==> config.mk <==
export PLATFORM = asap7
export DESIGN_NAME = bubble_rom_arbiter_flat
export DESIGN_NICKNAME = d
export VERILOG_FILES = /design/src/rtl/bubble_rom_arbiter_if.sv /design/src/rtl/bubble_rom_arbiter.sv /design/src/flat_wrapper.sv
export SDC_FILE = /design/constraint.sdc
export NUM_CORES = 1
export LEC_CHECK = 0
export BUFFER_PORTS_ARGS = -buffer_cell BUFx2_ASAP7_75t_R
export CORE_MARGIN = 1
export CORE_UTILIZATION = 43
export CORNER = BC
export CTS_CLUSTER_DIAMETER = 40
export DETAILED_ROUTE_END_ITERATION = 6
export GPL_TIMING_DRIVEN = 1
export HOLD_SLACK_MARGIN = 15.0
export PLACE_DENSITY = 0.8
export SLEW_MARGIN = 20
export SYNTH_ARGS = -nofsm -noshare
export SYNTH_HDL_FRONTEND = slang
export SYNTH_SLANG_ARGS = --single-unit
==> constraint.sdc <==
# times in ps, capacitances in fF
create_clock -name vga_clk -period 187 [get_ports vga_clk]
set_input_delay 9.35 -clock vga_clk [delete_from_list [all_inputs] [get_ports vga_clk]]
set_output_delay 9.35 -clock vga_clk [all_outputs]
set_load 5 [all_outputs]
==> src/rtl/bubble_rom_arbiter_if.sv <==
// Requester/ROM bundle for the bubble sprite ROM arbiter.
// slave = arbiter side, master = renderers + ROM side.
interface bubble_rom_arbiter_if #(
  parameter int unsigned N_REQ  = 4,
  parameter int unsigned ADDR_W = 17,
  parameter int unsigned DATA_W = 6
);
  logic                    en;
  logic [N_REQ-1:0]        req;
  logic [N_REQ*ADDR_W-1:0] req_addr;
  logic [N_REQ-1:0]        gnt;
  logic [ADDR_W-1:0]       rom_address;
  logic [DATA_W-1:0]       rom_q;
  logic [N_REQ-1:0]        rvalid;
  logic [DATA_W-1:0]       rdata;
  logic                    busy;

  modport slave (
    input  en, req, req_addr, rom_q,
    output gnt, rom_address, rvalid, rdata, busy
  );

  modport master (
    output en, req, req_addr, rom_q,
    input  gnt, rom_address, rvalid, rdata, busy
  );
endinterface

==> src/rtl/bubble_rom_arbiter.sv <==
// Round-robin arbiter sharing the bubble sprite ROM read port among N_REQ renderers.
// Returns palette data with a one-hot tag at fixed latency ROM_LAT+1.
module bubble_rom_arbiter #(
  parameter int unsigned N_REQ   = 4,
  parameter int unsigned ADDR_W  = 17,
  parameter int unsigned DATA_W  = 6,
  parameter int unsigned ROM_LAT = 1
) (
  input logic                  vga_clk,
  input logic                  reset_n,
  bubble_rom_arbiter_if.slave  bus
);
  localparam int unsigned PTR_W = (N_REQ > 1) ? $clog2(N_REQ) : 1;

  logic [PTR_W-1:0]              ptr;
  logic [PTR_W-1:0]              gnt_idx;
  logic [PTR_W-1:0]              cand;
  logic                          found;
  logic [N_REQ-1:0]              gnt_vec;
  logic [ADDR_W-1:0]             addr_sel;
  logic [ADDR_W-1:0]             rom_address_q;
  logic [ROM_LAT:0][N_REQ-1:0]   tag;
  logic [DATA_W-1:0]             rdata_q;
  logic                          busy_q;
  logic                          busy_d;

  // Round-robin search starting at ptr; gnt held low during reset.
  always_comb begin
    found   = 1'b0;
    gnt_idx = '0;
    cand    = '0;
    gnt_vec = '0;
    if (reset_n && bus.en) begin
      for (int unsigned k = 0; k < N_REQ; k++) begin
        cand = PTR_W'((32'(ptr) + k) % N_REQ);
        if (!found && bus.req[cand]) begin
          found   = 1'b1;
          gnt_idx = cand;
        end
      end
    end
    if (found) gnt_vec[gnt_idx] = 1'b1;
  end

  always_comb begin
    addr_sel = '0;
    for (int unsigned i = 0; i < N_REQ; i++) begin
      if (gnt_idx == PTR_W'(i)) addr_sel = bus.req_addr[i*ADDR_W +: ADDR_W];
    end
  end

  // busy tracks every stage except the rvalid output stage, registered one edge ahead.
  always_comb begin
    busy_d = |gnt_vec;
    for (int unsigned s = 0; s + 1 < ROM_LAT; s++) begin
      busy_d = busy_d | (|tag[s]);
    end
  end

  always_ff @(posedge vga_clk or negedge reset_n) begin
    if (!reset_n) begin
      ptr           <= '0;
      rom_address_q <= '0;
      tag           <= '0;
      rdata_q       <= '0;
      busy_q        <= 1'b0;
    end else begin
      if (found) begin
        rom_address_q <= addr_sel;
        ptr           <= (gnt_idx == PTR_W'(N_REQ - 1)) ? '0 : gnt_idx + PTR_W'(1);
      end
      tag[0] <= gnt_vec;
      for (int unsigned s = 1; s <= ROM_LAT; s++) begin
        tag[s] <= tag[s-1];
      end
      if (|tag[ROM_LAT-1]) rdata_q <= bus.rom_q;
      busy_q <= busy_d;
    end
  end

  assign bus.gnt         = gnt_vec;
  assign bus.rom_address = rom_address_q;
  assign bus.rvalid      = tag[ROM_LAT];
  assign bus.rdata       = rdata_q;
  assign bus.busy        = busy_q;

endmodule

==> src/flat_wrapper.sv <==
// flat-port wrapper written by rule: the top's interface ports become plain ports
module bubble_rom_arbiter_flat 
#(
  parameter int unsigned N_REQ   = 4,
  parameter int unsigned ADDR_W  = 17,
  parameter int unsigned DATA_W  = 6,
  parameter int unsigned ROM_LAT = 1
)
  (vga_clk, reset_n, bus_en, bus_req, bus_req_addr, bus_rom_q, bus_gnt, bus_rom_address, bus_rvalid, bus_rdata, bus_busy);
  bubble_rom_arbiter_if #(.N_REQ(N_REQ), .ADDR_W(ADDR_W), .DATA_W(DATA_W)) bus_i ();
  input logic vga_clk;
  input logic reset_n;
  input wire logic [$bits(bus_i.en)-1:0] bus_en;
  input wire logic [$bits(bus_i.req)-1:0] bus_req;
  input wire logic [$bits(bus_i.req_addr)-1:0] bus_req_addr;
  input wire logic [$bits(bus_i.rom_q)-1:0] bus_rom_q;
  output wire logic [$bits(bus_i.gnt)-1:0] bus_gnt;
  output wire logic [$bits(bus_i.rom_address)-1:0] bus_rom_address;
  output wire logic [$bits(bus_i.rvalid)-1:0] bus_rvalid;
  output wire logic [$bits(bus_i.rdata)-1:0] bus_rdata;
  output wire logic [$bits(bus_i.busy)-1:0] bus_busy;
  assign bus_i.en = bus_en;
  assign bus_i.req = bus_req;
  assign bus_i.req_addr = bus_req_addr;
  assign bus_i.rom_q = bus_rom_q;
  assign bus_gnt = bus_i.gnt;
  assign bus_rom_address = bus_i.rom_address;
  assign bus_rvalid = bus_i.rvalid;
  assign bus_rdata = bus_i.rdata;
  assign bus_busy = bus_i.busy;
  bubble_rom_arbiter #(.N_REQ(N_REQ), .ADDR_W(ADDR_W), .DATA_W(DATA_W), .ROM_LAT(ROM_LAT)) u_core (.vga_clk(vga_clk), .reset_n(reset_n), .bus(bus_i));
endmodule
---- Word level (Yosys, flattened, before mapping) ----
Cells that the tools add are included.
word-level totals
  bits of input ports ..................... 81
  output and inout port bits .............. 32
  register bits ........................... 34
operators by class
  $add $sub $neg .......................... 4
  muxes and demuxes ....................... 29
  order comparisons ....................... 6
  eq/ne operators ......................... 3
  reduce and logical (&&, ||, !) cells .... 11
operators with widths
  cell                                                               number
  2-to-1 mux 17 bit                                                  4
  less-than comparator 2 x 3 -> 1 bit, second input constant         5
  2-to-1 mux 1 bit                                                   13
  2-to-1 mux 2 bit                                                   6
  binary-select mux 1 bit (select 2 bit)                             4
  OR reduction 4 bit                                                 2
  logical AND 1 bit                                                  5
  adder 2 x 1 -> 2 bit, second input constant                        2
  adder 2 bit, second input constant                                 2
  equality test 2 bit, second input constant                         2
  2-to-1 mux 4 bit                                                   1
  logical NOT 1 bit                                                  3
  demux 1 bit (select 2 bit)                                         1
  equality test 2 x 1 -> 1 bit, second input constant                1
  greater-or-equal comparator 2 x 1 -> 1 bit, second input constant  1
  logical NOT 2 bit                                                  1

---- Longest topological paths before layout ----
Gate-level depths: netlist (run 1).
  depth after elaboration ................. 22
  mapped depth ............................ 7
  depth with buffers taken out ............ 6

---- Least setup slack after synthesis (run 1) ----
No wires, ideal clock.
  path type ............................... reg2reg
  from .................................... reg u_core.ptr[0]
  to ...................................... reg u_core.rom_address_q[2] (netlist: u_core.bus.rom_address[2])
  stages on the path, launching flop included .. 8
  required time ........................... 172.3 ps
  path slack .............................. -20.7 ps
  data arrival time ....................... 193.0 ps
  cell sequence ........................... DFFASRHQNx1 > NAND2x1 > OA211x2 > OA22x2 > BUFx6f > AND3x2 > AO22x1 > OA22x2
on the way
  longest elaborated chain between the ends .. 21
RTL lines
  element                                 line                      source
  start: declaration                      bubble_rom_arbiter.sv:15  logic [PTR_W-1:0] ptr;
  start signal: assignment                bubble_rom_arbiter.sv:70  ptr <= (gnt_idx == PTR_W'(N_REQ - 1)) ? '0 : gnt_idx + PTR_W'(1);
  binary-select mux 1 bit (select 2 bit)  bubble_rom_arbiter.sv:36  if (!found && bus.req[cand]) begin
  2-to-1 mux 1 bit (implied by the code)  bubble_rom_arbiter.sv:36
  2-to-1 mux 1 bit                        bubble_rom_arbiter.sv:36
  2-to-1 mux 1 bit                        bubble_rom_arbiter.sv:33  if (reset_n && bus.en) begin
  logical NOT 1 bit                       bubble_rom_arbiter.sv:36
  logical AND 1 bit                       bubble_rom_arbiter.sv:36
  2-to-1 mux 1 bit                        bubble_rom_arbiter.sv:36
  2-to-1 mux 1 bit                        bubble_rom_arbiter.sv:33
  [2 not listed]                          -
  2-to-1 mux 1 bit                        bubble_rom_arbiter.sv:36
  2-to-1 mux 1 bit                        bubble_rom_arbiter.sv:33
  logical NOT 1 bit                       bubble_rom_arbiter.sv:36
  logical AND 1 bit                       bubble_rom_arbiter.sv:36
  2-to-1 mux 2 bit                        bubble_rom_arbiter.sv:36
  2-to-1 mux 2 bit                        bubble_rom_arbiter.sv:33
  logical NOT 2 bit                       bubble_rom_arbiter.sv:48  if (gnt_idx == PTR_W'(i)) addr_sel = bus.req_addr[i*ADDR_W +: ADDR_W];
  2-to-1 mux 17 bit (4 in series)         bubble_rom_arbiter.sv:48
  end signal: assignment                  bubble_rom_arbiter.sv:69  rom_address_q <= addr_sel;
  end: declaration                        bubble_rom_arbiter.sv:21  logic [ADDR_W-1:0] rom_address_q;
Several ways; a longest one is shown, not always the timed one. The select of a mux whose other input is x is not followed.
A chain may end at the register's enable or synchronous reset.

---- Worst setup path in the final report (run 1) ----
  from .................................... reg u_core.ptr[0]
  to ...................................... out bus_gnt[2]
on the way
  longest elaborated chain between the ends .. 21
RTL lines
  element                                                                                                                         line                      source
  binary-select mux 1 bit (select 2 bit)                                                                                          bubble_rom_arbiter.sv:36
  2-to-1 mux 1 bit (implied by the code)                                                                                          bubble_rom_arbiter.sv:36
  2-to-1 mux 1 bit                                                                                                                bubble_rom_arbiter.sv:36
  2-to-1 mux 1 bit                                                                                                                bubble_rom_arbiter.sv:33
  logical NOT 1 bit                                                                                                               bubble_rom_arbiter.sv:36
  logical AND 1 bit                                                                                                               bubble_rom_arbiter.sv:36
  2-to-1 mux 1 bit                                                                                                                bubble_rom_arbiter.sv:36
  2-to-1 mux 1 bit                                                                                                                bubble_rom_arbiter.sv:33
  [5 not listed]                                                                                                                  -
  logical AND 1 bit                                                                                                               bubble_rom_arbiter.sv:36
  2-to-1 mux 2 bit                                                                                                                bubble_rom_arbiter.sv:36
  2-to-1 mux 2 bit                                                                                                                bubble_rom_arbiter.sv:33
  less-than comparator 2 x 3 -> 1 bit (implied by the code) / greater-or-equal comparator 2 x 1 -> 1 bit (equally long branches)  bubble_rom_arbiter.sv:42  if (found) gnt_vec[gnt_idx] = 1'b1;
  logical AND 1 bit (implied by the code)                                                                                         bubble_rom_arbiter.sv:42
  2-to-1 mux 1 bit (implied by the code)                                                                                          bubble_rom_arbiter.sv:42
  demux 1 bit (select 2 bit)                                                                                                      bubble_rom_arbiter.sv:42
  2-to-1 mux 4 bit *                                                                                                              bubble_rom_arbiter.sv:42
  end: declaration                                                                                                                flat_wrapper.sv:17        output wire logic [$bits(bus_i.gnt)-1:0] bus_gnt;
Mark *: on every way between the ends. The rest lies on a longest branch, timed or not. The select of a mux whose other input is x is not followed.

==> results_dict.tcl, run 1 <==
set metrics [dict create \
    p_clk_frac 0.144 \
    worstPathMaxFanout 4 \
    syn_area_per_cell_sq_um 0.140 \
    routed_wl_um 1020 \
    swShare 0.384 \
    layout_common_cells "BUFx2, AND4x1, INVx1, DFFASRHQNx1, TIEHIx1" \
    yosysWarnings 1 \
    die_y_um 10.3 \
    fin_worst_skew_ps 2.77 \
    fin_crit_ps 216 \
    htreeDepth 2 \
    setup.worst_path.start "u_core.ptr[0]" \
    ys_ff_latch 34 \
    grt_first_pass_wirelength_um 1560 \
    peakVddDrop_v 0.00781 \
    intPower_uw 857 \
    fmax_mhz 4640 \
    clkLatencyLatePin_ps 38 \
    detail-route-antenna-nets 0 \
    grt_pass1_vias 3363 \
    seq_area_frac_synth 0.434 \
    boundaryPins 113 \
    cts_buffers 5 \
    cts_tree "built" \
    remaining_drc_errors 0 \
    drt_pass1_iterations 3 \
    critPathKind "flip-flop to primary output" \
    start_util 0.444 \
    crit_arrival_ps 206 \
    grt_remaining_overflow 0 \
    finalNetCount 581 \
    vias 3481 \
    rows 30 \
    track_usage 0.112 \
    setup_slack_ps -28.7 \
    syn_to_final_growth_pct 79.2 \
    period_share 1.15 \
    power.density_nw_per_um2 26100 \
    dp_hpwl_um 629 \
    clockBufferDepth 2 \
    final_common_cell "BUFx2" \
    grt_max_degree 35 \
    drtIter0Drc 94 \
    root_buffer "BUFx2" \
    drv_cap 0 \
    syn-cell-area_sq_um 29.7 \
    numClockSinks 34 \
    p_leak_nw 27.8 \
    slew_headroom 0.678 \
    r2r-start "u_core.ptr[0]" \
    gp_congestion 0.512 \
    finalSetupViolCount 23 \
    switching_power_uw 534 \
    syn_inst 212 \
    die-area_sq_um 106 \
    drive_above_1_share 0.631 \
    violations "setup timing" \
    combPwrFrac 0.601 \
    die_width_um 10.3 \
    fin_total_pwr_mw 1.39 \
    drv_slew 0 \
    status "finished, violations left" \
    place_ws_ps -10.0 \
    port_buffers 112 \
    rsz0062_at_grt "true" \
    cts.reportedPaths.clkPinSlew_ps 25 \
    pwr-share-seq 0.255 \
    hold_path_class "input port to async pin" \
    hold_viol_final 0 \
    cp-start-kind "flip-flop" \
    core-area_sq_um 66.9 \
    worstMarginPinSlew_ps 103 \
    crit_required_ps 178 \
    via_per_inst 6.20 \
    diodes 0 \
    fillCellCount 287 \
    worstSetupEndpointType "primary output" \
    synthDistinctLibCells 24 \
    wl_per_cell_um 1.81 \
]
==> power groups by stage <==
stage | Clock (mW) | Sequential [mW] | Combinational (mW)
after floorplan | 0 | 0.361 | 0.472
after global placement | 0 | 0.360 | 0.647
after detailed placement | 0 | 0.362 | 0.651
after CTS | 0.200 | 0.353 | 0.794
after global routing | 0.208 | 0.357 | 0.863
final | 0.200 | 0.354 | 0.837
==> metrics by stage <==
step,cell area (sq um),setup TNS (ps),hold WS [ps],util,cells
final,53.2,-508,10.7,0.796,561
after global routing,53.2,-609,14.9,0.796,561
after detailed placement,41.6,-144,24.9,0.622,418
after floorplan,31.4,-136,-7.55,-,245
after global placement,41.6,-107,24.6,0.622,418
after CTS,51.3,-437,13.1,0.766,539
==> critical path, stage by stage (launching register included) <==
cell and delay, ps:
DFFASRHQNx1 55, AO21x1 23, NAND2x1 13, OA21x2 23, BUFx6f 14, AND3x1 20, BUFx3 19
==> sequential cells by signal, summed over array words and instances (netlist names) <==
| name | cells |
|---|---|
| u_core.bus.rom_address | 17 |
| u_core.bus.rdata | 6 |
| u_core.bus.rvalid | 4 |
| u_core.tag | 4 |
| u_core.ptr | 2 |
| u_core.bus.busy | 1 |
==> layer usage <==
| metal | track usage | part of all wire | vias up | wire [um] |
|---|---|---|---|---|
| M7 | 0 | 0 | - | 0 |
| M6 | 0 | 0 | 0 | 0 |
| M5 | 0.0436 | 0.062 | 0 | 63 |
| M4 | 0.0341 | 0.11 | 67 | 116 |
| M3 | 0.239 | 0.50 | 312 | 509 |
| M2 | 0.230 | 0.32 | 1791 | 328 |
| M1 | - | - | 1311 | - |
==> worst paths after layout <==
check / to / slack (ps) / cells after the start
max: bus_gnt[2] / -29 / 6
min: u_core.bus.rom_address[4] / 11 / 4
max reg2reg: u_core.bus.rom_address[11] / -26 / 8
min reg2reg: u_core.bus.rvalid[0] / 34 / 1
max in group asynchronous: u_core.bus.rom_address[6] / 142 / 4
min in group vga_clk: u_core.bus.rom_address[15] / 16 / 4
==> area by class of cell <==
cell class                      count  area, sq um  area share
Clock inverter                      1       0.0875     0.00164
Tie cell                           34         1.49      0.0279
Inverter                           36         1.60      0.0301
Tap cell                           60         1.75      0.0329
Clock buffer                        7        0.773      0.0145
Multi-Input combinational cell    122         13.8       0.259
Timing Repair Buffer              267         20.8       0.392
Sequential cell                    34         12.9       0.242
==> cells in the mapped netlist <==
| master | instances | area, sq um |
|---|---|---|
| AND2x2 | 7 | 0.612 |
| AND3x1 | 1 | 0.0875 |
| AND3x2 | 2 | 0.204 |
| AND4x1 | 36 | 3.67 |
| AO21x1 | 9 | 0.787 |
| AO22x1 | 17 | 2.23 |
| AOI221x1 | 1 | 0.204 |
| AOI22x1 | 1 | 0.146 |
| BUFx2 | 11 | 0.802 |
| BUFx3 | 5 | 0.437 |
| BUFx6f | 3 | 0.437 |
| DFFASRHQNx1 | 34 | 12.9 |
| INVx1 | 34 | 1.49 |
| INVx2 | 2 | 0.117 |
| NAND2x1 | 3 | 0.262 |
| OA211x2 | 2 | 0.233 |
| OA21x2 | 2 | 0.204 |
| OA22x2 | 18 | 2.62 |
| OAI21x1 | 2 | 0.233 |
| OAI22x1 | 1 | 0.146 |
| OR3x1 | 17 | 1.49 |
| OR4x1 | 2 | 0.204 |
| TIEHIx1 | 1 | 0.0437 |
| XNOR2x2 | 1 | 0.160 |
==> timing repair <==
action | CTS | global route
resized for setup | 14 | 10
pin swaps | 8 | 7
endpoints found under the setup margin | 21 | 22
setup buffers | 12 | 5
endpoints found under the hold margin | 58 | 15
hold buffers | 101 | 19
==> cell families (layout without fill, tap and decap cells) <==
logic type / Yosys count / after routing / share of synthesized area
AND/OR/NAND/NOR: 68 / 68 / 0.220
flip-flops: 34 / 34 / 0.434
AO/OA/AOI/OAI: 53 / 53 / 0.229
buffers and inverters: 55 / 311 / 0.110
XOR/XNOR: 1 / 1 / 0.00540
other: 1 / 34 / 0.00147
Note: power is estimated with default switching activity, not from simulation.
==> run 2: changes to the inputs <==
- CORE_UTILIZATION: 43 -> 48
- PLACE_DENSITY: 0.8 -> 0.84
- clock period: 187 -> 220 ps (I/O delays scaled with it)
==> run 2 against run 1 <==
Net effect: the flow still finishes with violations (setup timing); clock skew down 0.38 ps; design area down 4.5%; first-iteration DRC count up 27%; setup slack better by 28 ps; critical path type is now flip-flop to flip-flop; largest power group unchanged.
==> results_dict.tcl, run 2 (same netlist as run 1, synthesis figures left out) <==
set metrics [dict create \
    wl_m4_um 145 \
    diodes 0 \
    fmax_mhz 4520 \
    drt_pass1_iterations 3 \
    power.density_nw_per_um2 22500 \
    finalNonFillerCells 537 \
    violations "setup timing" \
    p_leak_nw 25.7 \
    hold-worst-slack_ps 15.4 \
    critPathKind "flip-flop to flip-flop" \
    fin_util 0.859 \
    r2r_slack_ps -1 \
    start_util 0.502 \
    hold_path_class "input port to flip-flop" \
    crit_slowest_cell "DFFASRHQNx1" \
    die-area_sq_um 97.4 \
    largest_reg_flops 17 \
    numClockSinks 34 \
    crit_arrival_ps 247 \
    crit_required_ps 246 \
    cts.reportedPaths.clkPinSlew_ps 26 \
    clkLatencyLatePin_ps 38 \
    track_usage 0.121 \
    cp_cell_sequence "BUFx3, OA211x2, OA21x2, BUFx4f, OAI21x1, BUFx6f, AO22x1, OA22x2" \
    finalNetCount 561 \
    grt_remaining_overflow 0 \
    detail-route-antenna-nets 0 \
    whs_path_depth 4 \
    wl_m2_um 316 \
    via_per_inst 6.53 \
    rows 28 \
    fin_worst_skew_ps 2.39 \
    grt_max_degree 35 \
    dp_hpwl_um 607 \
    syn_to_final_growth_pct 71.2 \
    drv_cap 0 \
    port_buffers 112 \
    final_common_cell "BUFx2" \
    hold_viol_final 0 \
    tns_ps -1.19 \
    die_y_um 9.87 \
    cts_buffers 5 \
    fin_crit_ps 221 \
    drtIter0Drc 119 \
    drive_above_1_share 0.601 \
    worstHoldStart "bus_req_addr[48]" \
    route.m3.wl_um 556 \
    slew_headroom 0.764 \
    worstMarginPinSlew_ps 75.6 \
    grt_first_pass_wirelength_um 1520 \
    rr_worst_depth 8 \
    period_share 1.01 \
    rr_endpoint "u_core.bus.rom_address[3]" \
    root_buffer "BUFx2" \
    clockBufferDepth 2 \
    worstSetupEndpointType "flip-flop" \
    status "finished, violations left" \
    core-area_sq_um 59.2 \
    vias 3506 \
    routed_wl_um 1080 \
    peakVddDrop_v 0.00765 \
    min_to "u_core.bus.rom_address[14]" \
    slowest_delay_ps 51 \
    r2r-start "u_core.ptr[1]" \
    grt_pass1_vias 3264 \
    setup_slack_ps -1.19 \
    wl_per_cell_um 2.02 \
    cts_tree "built" \
    drv_slew 0 \
    layout_common_cells "BUFx2, AND4x1, INVx1, DFFASRHQNx1, TIEHIx1" \
    remaining_drc_errors 0 \
    gp_congestion 0.533 \
    cp-start-kind "flip-flop" \
    finalSetupViolCount 1 \
    rsz0062_at_grt "true" \
    boundaryPins 113 \
    worstPathMaxFanout 12 \
    die_width_um 9.87 \
    dp.cells 404 \
    htreeDepth 2 \
]
[run 2: worst max-delay path, delay by kind of cell (launching register included)]
kind,cells,cell delay (ps)
buf+inv,3,57
compound gates,5,98
flops,1,51
[run 2: what timing repair did]
| action | CTS | global route |
|---|---|---|
| cloned | 0 | 0 |
| hold buffers | 101 | 8 |
| setup endpoints to repair | 17 | 10 |
| setup buffers | 7 | 10 |
| gates resized for setup | 3 | 6 |
| hold endpoints to repair | 60 | 6 |
| pin swaps | 2 | 8 |
[run 2: report_power, final]
part / internal (mW) / switching [mW]
Clock: 0.0847 / 0.0851
Sequential: 0.278 / 0.0233
Combinational: 0.331 / 0.344
Total: 0.694 / 0.452
[run 2: layout make-up]
cell class / instances / area (sq um)
tap: 56 / 1.63
fill: 248 / 8.33
clock buffer: 7 / 0.773
clock inverter: 1 / 0.0875
timing repair buffer: 247 / 18.8
inverter: 36 / 1.60
tie: 34 / 1.49
multi-input combinational: 122 / 13.6
sequential: 34 / 12.9
[run 2: worst max-delay path by stage]
stage	start	endpoint	slack, ps	depth (start not counted)
2_1_floorplan	u_core.ptr[0]	u_core.bus.rom_address[2]	12	7
6_report	u_core.ptr[1]	u_core.bus.rom_address[3]	-1	8
3_3_place_gp	u_core.ptr[0]	u_core.bus.rom_address[3]	7	7
4_1_cts	u_core.ptr[0]	bus_gnt[3]	-5	5
3_5_place_dp	u_core.ptr[0]	u_core.bus.rom_address[2]	3	7
5_1_grt	u_core.ptr[1]	u_core.bus.rom_address[3]	-3	8
[run 2: layer usage]
| metal | global-route usage | vias up |
|---|---|---|
| M7 | 0 | - |
| M2 | 0.234 | 1764 |
| M5 | 0.0487 | 2 |
| M6 | 0 | 0 |
| M3 | 0.265 | 393 |
| M1 | - | 1271 |
| M4 | 0.0405 | 76 |
[run 2: per-stage QoR]
stage	area, sq um	power, mW	worst slack, ps
floorplan	31.2	0.701	12.3
global placement	40.2	0.816	6.62
detailed placement	40.2	0.824	2.54
CTS	49.2	1.08	-5.05
global route	50.9	1.17	-2.98
finish	50.9	1.15	-1.19
==> run 3: changes to the inputs <==
- ABC_AREA: default -> 1
- CORE_UTILIZATION: 48 -> 52
- clock period: 220 -> 225 ps (I/O delays scaled with it)
==> run 3 against run 2 <==
Net effect: the flow still finishes with violations (setup timing); first-iteration DRC count rose by 12%; sequential share of layout area fell by 8.2 points; clock skew rose by 2.7 ps; non-clock buffer count rose by 77; wire length rose by 63%; synthesized cell count rose by 75%; sequential power rose by 24%; critical endpoint is now bus_gnt[0]; largest cell class unchanged.
==> results_dict.tcl, run 3 <==
set metrics [dict create \
    peakVddDrop_v 0.00979 \
    synth_area_leaders "DFFASRHQNx1, NOR2x1, NOR3x1" \
    power.density_nw_per_um2 27500 \
    syn_to_final_growth_pct 76.1 \
    final_common_cell "BUFx2" \
    diodes 0 \
    crit_required_ps 214 \
    finalSetupViolCount 27 \
    die_y_um 11.1 \
    crit_arrival_ps 276 \
    finalNetCount 793 \
    synthDistinctLibCells 23 \
    die_width_um 11.1 \
    drtIter0Drc 133 \
    largest_reg_flops 17 \
    htreeDepth 2 \
    ys.flop_type "DFFASRHQNx1" \
    worstMarginPinSlew_ps 94.5 \
    hold_path_class "input port to flip-flop" \
    rows 33 \
    layout_common_cells "BUFx2, INVx1, NOR2x1" \
    p_leak_nw 42.8 \
    port_buffers 112 \
    ys_ff_latch 34 \
    cp_cell_sequence "BUFx3, NAND2x1, NAND2x2, BUFx3, NOR2x2, BUFx3, NAND2x1, AND2x4, INVx1, NOR2x2, AND2x4, BUFx6f" \
    cts.reportedPaths.clkPinSlew_ps 28 \
    grt_pass1_vias 4700 \
    hold_viol_final 0 \
    fin_worst_skew_ps 5.05 \
    seqCellArea_sq_um 12.9 \
    critPathKind "flip-flop to primary output" \
    clockBufferDepth 2 \
    boundaryPins 113 \
    wl_per_cell_um 2.26 \
    hold-worst-slack_ps 14.2 \
    fmax_mhz 3480 \
    async_reset_ff_frac 1.00 \
    cpMostUsedCell "BUFx3" \
    worstSetupEndpointType "primary output" \
    synth_top_cell_by_area "DFFASRHQNx1" \
    setup_slack_ps -62.4 \
    syn_inst 370 \
    period_share 1.28 \
    track_usage 0.148 \
    syn_area_per_cell_sq_um 0.115 \
    vias 4938 \
    multi_input_area_sq_um 26.6 \
    core-area_sq_um 80.4 \
    grt_first_pass_wirelength_um 2290 \
    rsz0062_at_grt "true" \
    start_util 0.531 \
    syn-cell-area_sq_um 42.7 \
    drt_pass1_iterations 4 \
    crit_slowest_cell "DFFASRHQNx1" \
    slew_headroom 0.705 \
    violations "setup timing" \
    fillCellCount 217 \
    synthTopCellsByCount "INVx1, NOR2x1, NOR3x1" \
    grt_remaining_overflow 0 \
    routed_wl_um 1760 \
    worstPathMaxFanout 5 \
    drive_above_1_share 0.525 \
    synth_top_area_share 0.302 \
    cts_tree "built" \
    drv_cap 0 \
    dp_hpwl_um 814 \
    gp_congestion 0.532 \
    status "finished, violations left" \
    detail-route-antenna-nets 0 \
    via_per_inst 6.34 \
    cp-start-kind "flip-flop" \
    root_buffer "BUFx2" \
    fin_crit_ps 287 \
    finalNonFillerCells 779 \
    synthMostInstantiatedCell "INVx1" \
    clkLatencyLatePin_ps 40 \
    yosysWarnings 1 \
    die-area_sq_um 122 \
    numClockSinks 34 \
    grt_max_degree 35 \
    dp.cells 602 \
    fin_total_pwr_mw 2.07 \
    cts_buffers 5 \
    seq_area_frac_synth 0.302 \
    slowest_delay_ps 56 \
    remaining_drc_errors 0 \
    drv_slew 0 \
]
## run 3: changes by cell type after synthesis, moves of 3 or more
cell,change
NOR2x1,+82
INVx1,+60
AND4x1,-36
NOR3x1,+35
OAI21x1,+24
AOI21x1,+22
OA22x2,-18
AO22x1,-17
OR3x1,-17
AND3x1,+16
NAND2x1,+14
AND2x2,-3
## run 3: repair_timing
action / 4_1_cts / 5_1_grt
endpoints found under the hold margin: 57 / 19
hold buffers: 127 / 18
gates cloned: 1 / 0
gates resized for setup: 29 / 38
setup buffers: 21 / 5
pin swaps: 21 / 30
setup endpoints to repair: 27 / 27
## run 3: stage by stage
step,setup TNS [ps],worst slack (ps),cell area [sq um],utilization
2_1_floorplan,-504,-23.3,45.0,-
3_3_place_gp,-479,-23.5,57.1,0.710
3_5_place_dp,-606,-31.6,57.1,0.710
4_1_cts,-1065,-57.6,70.3,0.875
5_1_grt,-1402,-69.6,75.1,0.935
6_report,-1226,-62.4,75.1,0.935
## run 3: per-layer routing
layer  wire length (um)  track usage  vias up  share of wire
M7                    0            0        -              0
M6                    0            0        0              0
M5                  128       0.0608        0          0.073
M4                  217       0.0286      123           0.12
M3                  939        0.353      526           0.53
M2                  475        0.271     2549           0.27
M1                    -            -     1740              -
## run 3: path summary, 6_finish.rpt
check | from | to | slack (ps) | cells past startpoint
min | bus_req_addr[9] | u_core.bus.rom_address[9] | 14 | 6
max in group asynchronous | reset_n | u_core.tag[1] | 173 | 5
max reg2reg | u_core.ptr[0] | u_core.bus.rom_address[6] | -59 | 13
min reg2reg | u_core.tag[1] | u_core.bus.rvalid[1] | 34 | 1
min in group asynchronous | reset_n | u_core.bus.rom_address[2] | 22 | 5
max | u_core.ptr[0] | bus_gnt[0] | -62 | 12
## run 3: logic make-up after synthesis
logic type	Yosys count	synth area share
flip-flops	34	0.302
XOR/XNOR	2	0.00752
other	1	0.00103
buffers and inverters	117	0.144
AND/OR/NAND/NOR	160	0.394
AO/OA/AOI/OAI	56	0.151
## run 3: layout make-up
type	count	area share
clock buffers	8	0.0113
multi-input cells	218	0.354
tie cells	34	0.0198
repair buffers	324	0.361
flip-flops and latches	34	0.172
well taps	66	0.0256
inverters	95	0.0567
## run 3: critical path: cells and delay by family (launching register included)
kind | cells | cell delay (ps)
flip-flops | 1 | 56
AND/OR/NAND/NOR | 7 | 90
buffers and inverters | 5 | 86
## run 3: where the power goes
group          switching, mW  internal (mW)  total, mW  leakage (nW)
clock network         0.0856         0.0857      0.171         0.641
registers             0.0472          0.328      0.375          3.94
logic                  0.852          0.667       1.52          38.3
total                  0.985           1.08       2.07          42.8
